<file path="config.mk">
export PLATFORM = ihp-sg13g2
export DESIGN_NAME = fp_mul_pipe_flat
export DESIGN_NICKNAME = d
export VERILOG_FILES = /design/src/rtl/fp_mul_pipe_pkg.sv /design/src/rtl/fp_mul_pipe_if.sv /design/src/rtl/fp_mul_pipe_round_pack.sv /design/src/rtl/fp_mul_pipe.sv /design/src/flat_wrapper.sv
export SDC_FILE = /design/constraint.sdc
export NUM_CORES = 2
export LEC_CHECK = 0
export ABC_AREA = 1
export BUFFER_PORTS_ARGS = -buffer_cell sg13g2_buf_2
export CAP_MARGIN = 10
export CORE_MARGIN = 22
export CORE_UTILIZATION = 45
export DETAILED_ROUTE_END_ITERATION = 12
export PLACE_DENSITY = 0.58
export SYNTH_ARGS = -nofsm -noshare
export SYNTH_HDL_FRONTEND = slang
export SYNTH_SLANG_ARGS = --single-unit
</file>
<file path="constraint.sdc">
create_clock -name clk -period 4.6 [get_ports clk]
set_input_delay 0.46 -clock clk [delete_from_list [all_inputs] [get_ports clk]]
set_output_delay 0.46 -clock clk [all_outputs]
set_load 0.03 [all_outputs]
</file>
<file path="src/rtl/fp_mul_pipe_pkg.sv">
// Shared FP definitions: rounding modes, exception flags, operand classes and
// format constants usable by any FP unit regardless of EXP_W/MAN_W.
package fp_pkg;

  typedef enum logic [1:0] {
    RM_UP   = 2'b00,
    RM_DOWN = 2'b01,
    RM_RNE  = 2'b10,
    RM_RNA  = 2'b11
  } round_mode_e;

  typedef struct packed {
    logic overflow;
    logic underflow;
    logic inexact;
    logic invalid;
  } fp_flags_t;

  typedef enum logic [1:0] {
    CLS_ZERO,
    CLS_INF,
    CLS_NAN,
    CLS_NORM
  } fp_class_e;

  localparam int MAX_W = 64;

  function automatic int fp_bias(input int expW);
    return (1 << (expW - 1)) - 1;
  endfunction

  // Subnormals share exp==0 with zero and are deliberately flushed.
  function automatic fp_class_e fp_classify(input logic expZero, input logic expOnes,
                                            input logic fracZero);
    if (expZero) return CLS_ZERO;
    if (expOnes) return fracZero ? CLS_INF : CLS_NAN;
    return CLS_NORM;
  endfunction

  function automatic logic [MAX_W-1:0] fp_qnan(input int expW, input int manW);
    logic [MAX_W-1:0] w;
    w = '0;
    for (int i = 0; i < expW; i++) w[manW+i] = 1'b1;
    w[manW-1] = 1'b1;
    return w;
  endfunction

  function automatic logic [MAX_W-1:0] fp_max_finite(input int expW, input int manW);
    logic [MAX_W-1:0] w;
    w = '0;
    for (int i = 0; i < expW + manW; i++) w[i] = (i != manW);
    return w;
  endfunction

endpackage

</file>
<file path="src/rtl/fp_mul_pipe_if.sv">
// Handshake and data bundle for the FP multiplier: operand side and result side.
interface fp_mul_pipe_if #(
  parameter int EXP_W = 8,
  parameter int MAN_W = 23
);
  localparam int W = 1 + EXP_W + MAN_W;

  logic         in_valid;
  logic         in_ready;
  logic [W-1:0] a;
  logic [W-1:0] b;
  logic [1:0]   round_mode;
  logic         out_valid;
  logic         out_ready;
  logic [W-1:0] result;
  logic         overflow;
  logic         underflow;
  logic         inexact;
  logic         invalid;
  logic         error;

  modport slave (
    input  in_valid, a, b, round_mode, out_ready,
    output in_ready, out_valid, result, overflow, underflow, inexact, invalid, error
  );

  modport master (
    output in_valid, a, b, round_mode, out_ready,
    input  in_ready, out_valid, result, overflow, underflow, inexact, invalid, error
  );
endinterface

</file>
<file path="src/rtl/fp_mul_pipe_round_pack.sv">
// Normalise a [1,4) significand product, round with G/R/S in the requested mode,
// and pack with overflow/underflow saturation. Purely combinational.
module fp_round_pack
  import fp_pkg::*;
#(
  parameter int EXP_W = 8,
  parameter int MAN_W = 23
) (
  input  logic                     sign_i,
  input  logic signed [EXP_W+1:0]  exp_i,
  input  logic [2*MAN_W+1:0]       prod_i,
  input  round_mode_e              mode_i,
  output logic [EXP_W+MAN_W:0]     result_o,
  output fp_flags_t                flags_o
);
  localparam int MW1 = MAN_W + 1;
  localparam int PW  = 2 * MW1;
  localparam int EW2 = EXP_W + 2;
  localparam int WM  = EXP_W + MAN_W;
  localparam logic signed [EW2-1:0] EXP_MAX = EW2'((1 << EXP_W) - 1);
  localparam logic signed [EW2-1:0] EXP_ONE = EW2'(1);
  localparam logic [WM-1:0] MAXF = WM'(fp_max_finite(EXP_W, MAN_W));

  logic                  msb;
  logic [PW-1:0]         normP;
  logic [MAN_W:0]        mant;
  logic                  g, r, s, inc, carry, toInf;
  logic [MAN_W+1:0]      mantR;
  logic [MAN_W-1:0]      frac;
  logic signed [EW2-1:0] expR;

  always_comb begin
    msb   = prod_i[PW-1];
    normP = msb ? prod_i : (prod_i << 1);
    mant  = normP[PW-1 -: MW1];
    g     = normP[PW-MW1-1];
    r     = normP[PW-MW1-2];
    s     = |normP[PW-MW1-3:0];
    inc   = 1'b0;
    case (mode_i)
      RM_RNE:  inc = g & (r | s | mant[0]);
      RM_RNA:  inc = g;
      RM_UP:   inc = ~sign_i & (g | r | s);
      default: inc = sign_i & (g | r | s);
    endcase
    // A carry out of the significand leaves 1.000..0, so the fraction is all zeros.
    mantR = {1'b0, mant} + (MAN_W+2)'(inc);
    carry = mantR[MAN_W+1];
    frac  = carry ? mantR[MAN_W:1] : mantR[MAN_W-1:0];
    expR  = exp_i + EW2'(msb) + EW2'(carry);
    toInf = (mode_i == RM_RNE) || (mode_i == RM_RNA) ||
            (mode_i == RM_UP && !sign_i) || (mode_i == RM_DOWN && sign_i);

    flags_o         = '0;
    flags_o.inexact = g | r | s;
    result_o        = {sign_i, EXP_W'(expR), frac};
    if (expR >= EXP_MAX) begin
      flags_o.overflow = 1'b1;
      flags_o.inexact  = 1'b1;
      result_o = toInf ? {sign_i, {EXP_W{1'b1}}, {MAN_W{1'b0}}} : {sign_i, MAXF};
    end else if (expR < EXP_ONE) begin
      flags_o.underflow = 1'b1;
      flags_o.inexact   = 1'b1;
      result_o = {sign_i, {WM{1'b0}}};
    end
  end
endmodule

</file>
<file path="src/rtl/fp_mul_pipe.sv">
// Three-stage IEEE-754 multiplier: S1 classify/exponent, S2 significand multiply,
// S3 round/pack. One global advance signal stalls every stage together.
module fp_mul_pipe
  import fp_pkg::*;
#(
  parameter int EXP_W = 8,
  parameter int MAN_W = 23
) (
  input  logic          clk,
  input  logic          rst_n,
  fp_mul_pipe_if.slave  bus
);
  localparam int W   = 1 + EXP_W + MAN_W;
  localparam int EW2 = EXP_W + 2;
  localparam int MW1 = MAN_W + 1;
  localparam int PW  = 2 * MW1;
  localparam logic [W-1:0] QNAN = W'(fp_qnan(EXP_W, MAN_W));
  localparam logic signed [EW2-1:0] BIAS = EW2'(fp_bias(EXP_W));

  logic                  adv;
  logic                  signA, signB;
  logic [EXP_W-1:0]      expA, expB;
  logic [MAN_W-1:0]      fracA, fracB;
  fp_class_e             clsA, clsB;

  logic                  special1_d, specInv1_d, sign1_d;
  logic [W-1:0]          specRes1_d;
  logic signed [EW2-1:0] exp1_d;

  logic                  valid1_q, sign1_q, special1_q, specInv1_q;
  logic [W-1:0]          specRes1_q;
  logic signed [EW2-1:0] exp1_q;
  logic [MAN_W:0]        mA1_q, mB1_q;
  round_mode_e           mode1_q;

  logic                  valid2_q, sign2_q, special2_q, specInv2_q;
  logic [W-1:0]          specRes2_q;
  logic signed [EW2-1:0] exp2_q;
  logic [PW-1:0]         prod2_q;
  round_mode_e           mode2_q;

  logic [W-1:0]          rpResult, result_d, result_q;
  fp_flags_t             rpFlags, flags_d, flags_q;
  logic                  outValid_q;

  assign adv          = ~outValid_q | bus.out_ready;
  assign bus.in_ready = adv;

  assign {signA, expA, fracA} = bus.a;
  assign {signB, expB, fracB} = bus.b;
  assign clsA = fp_classify(expA == '0, &expA, fracA == '0);
  assign clsB = fp_classify(expB == '0, &expB, fracB == '0);

  // Special operands resolve entirely in S1; the finite path is ignored downstream.
  always_comb begin
    sign1_d    = signA ^ signB;
    special1_d = 1'b1;
    specInv1_d = 1'b0;
    specRes1_d = QNAN;
    exp1_d     = $signed({2'b00, expA}) + $signed({2'b00, expB}) - BIAS;
    if (clsA == CLS_NAN || clsB == CLS_NAN) begin
      specInv1_d = (clsA == CLS_NAN && !fracA[MAN_W-1]) || (clsB == CLS_NAN && !fracB[MAN_W-1]);
    end else if ((clsA == CLS_INF && clsB == CLS_ZERO) || (clsA == CLS_ZERO && clsB == CLS_INF)) begin
      specInv1_d = 1'b1;
    end else if (clsA == CLS_INF || clsB == CLS_INF) begin
      specRes1_d = {sign1_d, {EXP_W{1'b1}}, {MAN_W{1'b0}}};
    end else if (clsA == CLS_ZERO || clsB == CLS_ZERO) begin
      specRes1_d = {sign1_d, {(W-1){1'b0}}};
    end else begin
      special1_d = 1'b0;
    end
  end

  fp_round_pack #(.EXP_W(EXP_W), .MAN_W(MAN_W)) u_round_pack (
    .sign_i   (sign2_q),
    .exp_i    (exp2_q),
    .prod_i   (prod2_q),
    .mode_i   (mode2_q),
    .result_o (rpResult),
    .flags_o  (rpFlags)
  );

  always_comb begin
    result_d = '0;
    flags_d  = '0;
    if (valid2_q) begin
      if (special2_q) begin
        result_d        = specRes2_q;
        flags_d.invalid = specInv2_q;
      end else begin
        result_d = rpResult;
        flags_d  = rpFlags;
      end
    end
  end

  always_ff @(posedge clk) begin
    if (!rst_n) begin
      valid1_q   <= 1'b0;
      valid2_q   <= 1'b0;
      outValid_q <= 1'b0;
      result_q   <= '0;
      flags_q    <= '0;
    end else if (adv) begin
      valid1_q   <= bus.in_valid;
      valid2_q   <= valid1_q;
      outValid_q <= valid2_q;
      result_q   <= result_d;
      flags_q    <= flags_d;
    end
  end

  // Payload registers carry no reset; their valid bits qualify them.
  always_ff @(posedge clk) begin
    if (adv) begin
      sign1_q    <= sign1_d;
      special1_q <= special1_d;
      specInv1_q <= specInv1_d;
      specRes1_q <= specRes1_d;
      exp1_q     <= exp1_d;
      mA1_q      <= {1'b1, fracA};
      mB1_q      <= {1'b1, fracB};
      mode1_q    <= round_mode_e'(bus.round_mode);
      sign2_q    <= sign1_q;
      special2_q <= special1_q;
      specInv2_q <= specInv1_q;
      specRes2_q <= specRes1_q;
      exp2_q     <= exp1_q;
      prod2_q    <= PW'(mA1_q) * PW'(mB1_q);
      mode2_q    <= mode1_q;
    end
  end

  assign bus.out_valid = outValid_q;
  assign bus.result    = result_q;
  assign bus.overflow  = flags_q.overflow;
  assign bus.underflow = flags_q.underflow;
  assign bus.inexact   = flags_q.inexact;
  assign bus.invalid   = flags_q.invalid;
  assign bus.error     = flags_q.overflow | flags_q.invalid;
endmodule

</file>
<file path="src/flat_wrapper.sv">
// flat-port wrapper written by rule: the top's interface ports become plain ports
module fp_mul_pipe_flat import fp_pkg::*;
#(
  parameter int EXP_W = 8,
  parameter int MAN_W = 23
)
  (clk, rst_n, bus_in_valid, bus_a, bus_b, bus_round_mode, bus_out_ready, bus_in_ready, bus_out_valid, bus_result, bus_overflow, bus_underflow, bus_inexact, bus_invalid, bus_error);
  fp_mul_pipe_if #(.EXP_W(EXP_W), .MAN_W(MAN_W)) bus_i ();
  input  logic clk;
  input  logic rst_n;
  input wire logic [$bits(bus_i.in_valid)-1:0] bus_in_valid;
  input wire logic [$bits(bus_i.a)-1:0] bus_a;
  input wire logic [$bits(bus_i.b)-1:0] bus_b;
  input wire logic [$bits(bus_i.round_mode)-1:0] bus_round_mode;
  input wire logic [$bits(bus_i.out_ready)-1:0] bus_out_ready;
  output wire logic [$bits(bus_i.in_ready)-1:0] bus_in_ready;
  output wire logic [$bits(bus_i.out_valid)-1:0] bus_out_valid;
  output wire logic [$bits(bus_i.result)-1:0] bus_result;
  output wire logic [$bits(bus_i.overflow)-1:0] bus_overflow;
  output wire logic [$bits(bus_i.underflow)-1:0] bus_underflow;
  output wire logic [$bits(bus_i.inexact)-1:0] bus_inexact;
  output wire logic [$bits(bus_i.invalid)-1:0] bus_invalid;
  output wire logic [$bits(bus_i.error)-1:0] bus_error;
  assign bus_i.in_valid = bus_in_valid;
  assign bus_i.a = bus_a;
  assign bus_i.b = bus_b;
  assign bus_i.round_mode = bus_round_mode;
  assign bus_i.out_ready = bus_out_ready;
  assign bus_in_ready = bus_i.in_ready;
  assign bus_out_valid = bus_i.out_valid;
  assign bus_result = bus_i.result;
  assign bus_overflow = bus_i.overflow;
  assign bus_underflow = bus_i.underflow;
  assign bus_inexact = bus_i.inexact;
  assign bus_invalid = bus_i.invalid;
  assign bus_error = bus_i.error;
  fp_mul_pipe #(.EXP_W(EXP_W), .MAN_W(MAN_W)) u_core (.clk(clk), .rst_n(rst_n), .bus(bus_i));
endmodule
</file>
==> metrics.md <==
| Metric | Value |
|---|---|
| Status | `complete, but fails checks` |
| Violations in the final reports | `max-fanout violations` |
| Count of synthesis-stage warnings from yosys | `1` |
| Type of the most critical hold path | `reg2reg` |
| GRT Metal4 Usage | `0.00331` |
| Post-route non-filler standard cell count | `5661` |
| Worst hold path cell count | `2` |
| Library cell contributing the largest single delay on the critical path | `sg13g2_dfrbpq_1` |
| Startpoint class of the critical path | `register` |
| Worst Skew | `~0.023 ns` |
| Slew at the pin closest to its max-slew limit | `between 0.8 and 0.9 ns` |
| Post-layout worst setup margin | `0.0829 ns` |
| Proportion of layout cells with a drive suffix above 1 | `0.106` |
| Highest net fanout along the worst path | `2` |
| Number of remaining DRC errors | `0` |
| Number of primary I/O pins | `109` |
| Arr. time, crit path | `between 4 and 5 ns` |
| Critical Path Most Common Cell | `sg13g2_buf_1` |
| Buffer type at the clock tree root | `sg13g2_buf_16` |
| H-tree levels | `5` |
| Worst Setup Slack post-DPL | `-0.148 ns` |
| Initial standard-cell utilization of the core | `0.453` |
| Total standard cell area after synthesis | `~55000 sq um` |
| Clock slew at the register clock pins of the worst setup and hold paths | `roughly 0.020 ns` |
| Cell area after placement | `between 50000 and 60000 sq um` |
| Port buffer count | `108` |
| Via count | `about 31000` |
| Antenna violations before repair | `1` |
| Buffers and inverters on the worst path | `49` |
| Final critical path time including I/O delays and setup | `around 4.5 ns` |
| Later-pin clock latency in the skew report | `0.31 ns` |
| Metal3 global-route usage | `0.178` |
| Number of global-route vias before repair | `around 30000` |
| Final core utilization | `0.507` |
| Post-synth cell types | `39` |
| Well tap count | `0` |
| Total global routing track utilization | `0.104` |
| Post-DP HPWL | `108000 um` |
| Cell count after synthesis | `5012` |
| Setup Viol. Count Final | `0` |
| Cell Rows | `92` |
| Number of clock sinks seen by CTS | `169` |
| Number of nets in the layout | `5724` |
| Pins over their fanout limit | `1` |
| Cell family contributing the most delay on the critical path | `buffers and inverters` |
| Number of violations reported at the end of detailed-routing iteration 0 | `~1300` |
| Cell area after layout | `slightly above 60000 sq um` |
| Required @ worst endpoint | `between 4 and 5 ns` |
| Global routing's busiest layer | `Metal2` |
| Maximum number of pins on one net before global-route repair | `17` |
| TritonCTS buffer count | `49` |
| Max Fclk | `about 220 MHz` |
| Sequential element share of the synthesized area | `0.150` |
| Number of max-cap violations | `0` |
| Flip-flop and latch count after synthesis | `~170` |
| Share of the clock period used by the worst path | `0.982` |
| Vias/cell | `5.46` |
| Cell Count Post-Placement | `5361` |
| Highest cell delay on the worst timing path | `0.18 ns` |
| RSZ-0062 raised after global routing | `yes` |
| Area of the placeable core | `between 100000 and 150000 sq um` |
| Total overflow reported by the global router | `0` |
| Metal2 global-route usage | `0.242` |
| Path length in cells of the critical path | `between 50 and 60` |
| Worst slew margin relative to its limit | `0.660` |
| Endpoint type of the worst setup path | `register` |
| Syn_area_per_cell | `between 10 and 15 sq um` |
| Clk buf depth | `3` |
| Die span in y | `slightly below 400 um` |
| Count of pins over their slew limit | `0` |
| Type of the worst setup path | `reg2reg` |
| Wirelength, routed | `about 130000 um` |
| Number of antenna diodes | `0` |
| FILL cells | `7693` |
| Number of cells on the worst reg-to-reg path | `56` |
| Chip Width | `394 um` |
| Final hold vios | `0` |
| Layout overhead on the synthesized area | `11.8%` |
| Placer Congestion | `between 0.4 and 0.5` |
| Total iterations of the first detailed-routing run | `5` |
| Antenna Violating Nets Remaining | `0` |
| Clock tree from TritonCTS | `done` |
| Die ar. | `around 160000 sq um` |
| DR WL/cell | `roughly 23 um` |
| Global-route wire length before repair | `~190000 um` |
[cells in the mapped netlist]
cell type,n,area share
sg13g2_nand2_1,999,0.13
sg13g2_inv_1,616,0.061
sg13g2_xor2_1,509,0.13
sg13g2_xnor2_1,472,0.12
sg13g2_nor2_1,419,0.055
sg13g2_a21oi_1,392,0.065
sg13g2_o21ai_1,194,0.032
sg13g2_dfrbpq_1,169,0.15
sg13g2_nand3_1,166,0.027
sg13g2_nand2_2,164,0.032
sg13g2_nand2b_1,151,0.025
sg13g2_and2_1,134,0.022
sg13g2_a21o_1,104,0.024
sg13g2_nor2b_1,95,0.016
sg13g2_buf_1,83,0.011
sg13g2_buf_2,62,0.010
sg13g2_a22oi_1,60,0.012
sg13g2_buf_8,39,0.017
sg13g2_buf_4,31,0.0082
sg13g2_a21oi_2,25,0.0066
sg13g2_nor4_1,21,0.0041
sg13g2_mux2_1,16,0.0053
sg13g2_nand3b_1,16,0.0037
sg13g2_nor2_2,14,0.0028
sg13g2_buf_16,13,0.011
sg13g2_or2_1,9,0.0015
sg13g2_inv_2,6,0.00079
sg13g2_nand2b_2,6,0.0016
sg13g2_nor2b_2,6,0.0014
sg13g2_nand4_1,5,0.00099
sg13g2_nor3_1,5,0.00082
sg13g2_a221oi_1,2,0.00053
sg13g2_nor3_2,2,0.00059
sg13g2_or4_1,2,0.00053
sg13g2_and4_1,1,0.00026
sg13g2_inv_4,1,0.00020
sg13g2_inv_8,1,0.00033
sg13g2_nor4_2,1,0.00040
sg13g2_tiehi,1,0.00013
[per-stage QoR]
stage / hold WS [ns] / TNS (ns)
finish: 0.289 / 0
global route: 0.255 / -4.25
CTS: 0.243 / 0
detailed placement: 0.288 / -0.148
global placement: 0.282 / -0.0509
floorplan: 0.267 / 0
[kinds of logic after synthesis]
kind of cell / synth area share
simple gates: 0.328
mux: 0.00527
xor+xnor: 0.258
compound gates: 0.139
buf+inv: 0.119
flops: 0.150
other cells: 0.000132
[placed cells by master, fill, tap and decap left out, types with 20 or more instances in the layout]
cell / n
sg13g2_nand2_1: 959
sg13g2_inv_1: 619
sg13g2_xor2_1: 509
sg13g2_xnor2_1: 472
sg13g2_buf_1: 434
sg13g2_nor2_1: 413
sg13g2_a21oi_1: 373
sg13g2_nand2_2: 204
sg13g2_o21ai_1: 194
sg13g2_tiehi: 169
sg13g2_nand3_1: 166
sg13g2_buf_2: 162
sg13g2_nand2b_1: 147
sg13g2_dfrbpq_1: 143
sg13g2_and2_1: 133
sg13g2_a21o_1: 104
sg13g2_nor2b_1: 95
sg13g2_a22oi_1: 60
sg13g2_buf_16: 50
sg13g2_a21oi_2: 44
sg13g2_buf_8: 33
sg13g2_dfrbpq_2: 26
sg13g2_buf_4: 21
sg13g2_nor2_2: 20
[cell type report]
cell class,count,area [sq um],share of cell area
tie cells,169,1230,0.0199
multi-input cells,3990,40600,0.659
repair buffers,651,5750,0.0933
inverters,624,3440,0.0558
flip-flops and latches,169,8330,0.135
clock buffers,49,2220,0.0361
clock inverters,9,49.0,0.000795
[worst register-to-register path, delay by kind of cell, from the launching register on]
family	cells	stage delay (ns)
AOI/OAI and AO/OA	1	0.05
buffers and inverters	49	3.42
DFF	1	0.18
and+or+nand+nor	6	0.75
[state kept, by name (all words and copies together) (netlist names)]
register	flops
u_core.prod2_q	48
u_core.bus.result	32
u_core.mA1_q	23
u_core.mB1_q	23
u_core.exp1_q	10
u_core.exp2_q	10
u_core.specRes1_q	3
u_core.specRes2_q	3
u_core.mode1_q	2
u_core.mode2_q	2
u_core.bus.inexact	1
u_core.bus.invalid	1
u_core.bus.out_valid	1
u_core.bus.overflow	1
u_core.bus.underflow	1
u_core.sign1_q	1
u_core.sign2_q	1
u_core.specInv1_q	1
u_core.specInv2_q	1
u_core.special1_q	1
u_core.special2_q	1
u_core.valid1_q	1
u_core.valid2_q	1
[layer usage]
layer   vias to the layer above  wire, um  share of wire
Metal4                       10      4670          0.036
Metal1                    16682         -              -
Metal5                        -        29        0.00023
Metal3                      586     58200           0.45
Metal2                    13654     65200           0.51
[path summary, 6_finish.rpt]
path | to | start | slack (ns)
min | u_core.valid1_q | u_core.valid1_q | 0.29
min reg2reg | u_core.valid1_q | u_core.valid1_q | 0.29
max | u_core.bus.inexact | u_core.prod2_q[5] | 0.08
max reg2reg | u_core.bus.inexact | u_core.prod2_q[5] | 0.08
[repair_timing]
item,in CTS,in global routing
pin swaps,7,199
hold endpoints to repair,0,0
hold buffers,0,0
gates resized for setup,12,183
setup endpoints to repair,2,48
setup buffers,10,233
cloned,0,0
Power is left out: the tool's default activity adds up to more than one toggle a clock period on the data nets, which glitch-free logic cannot reach.
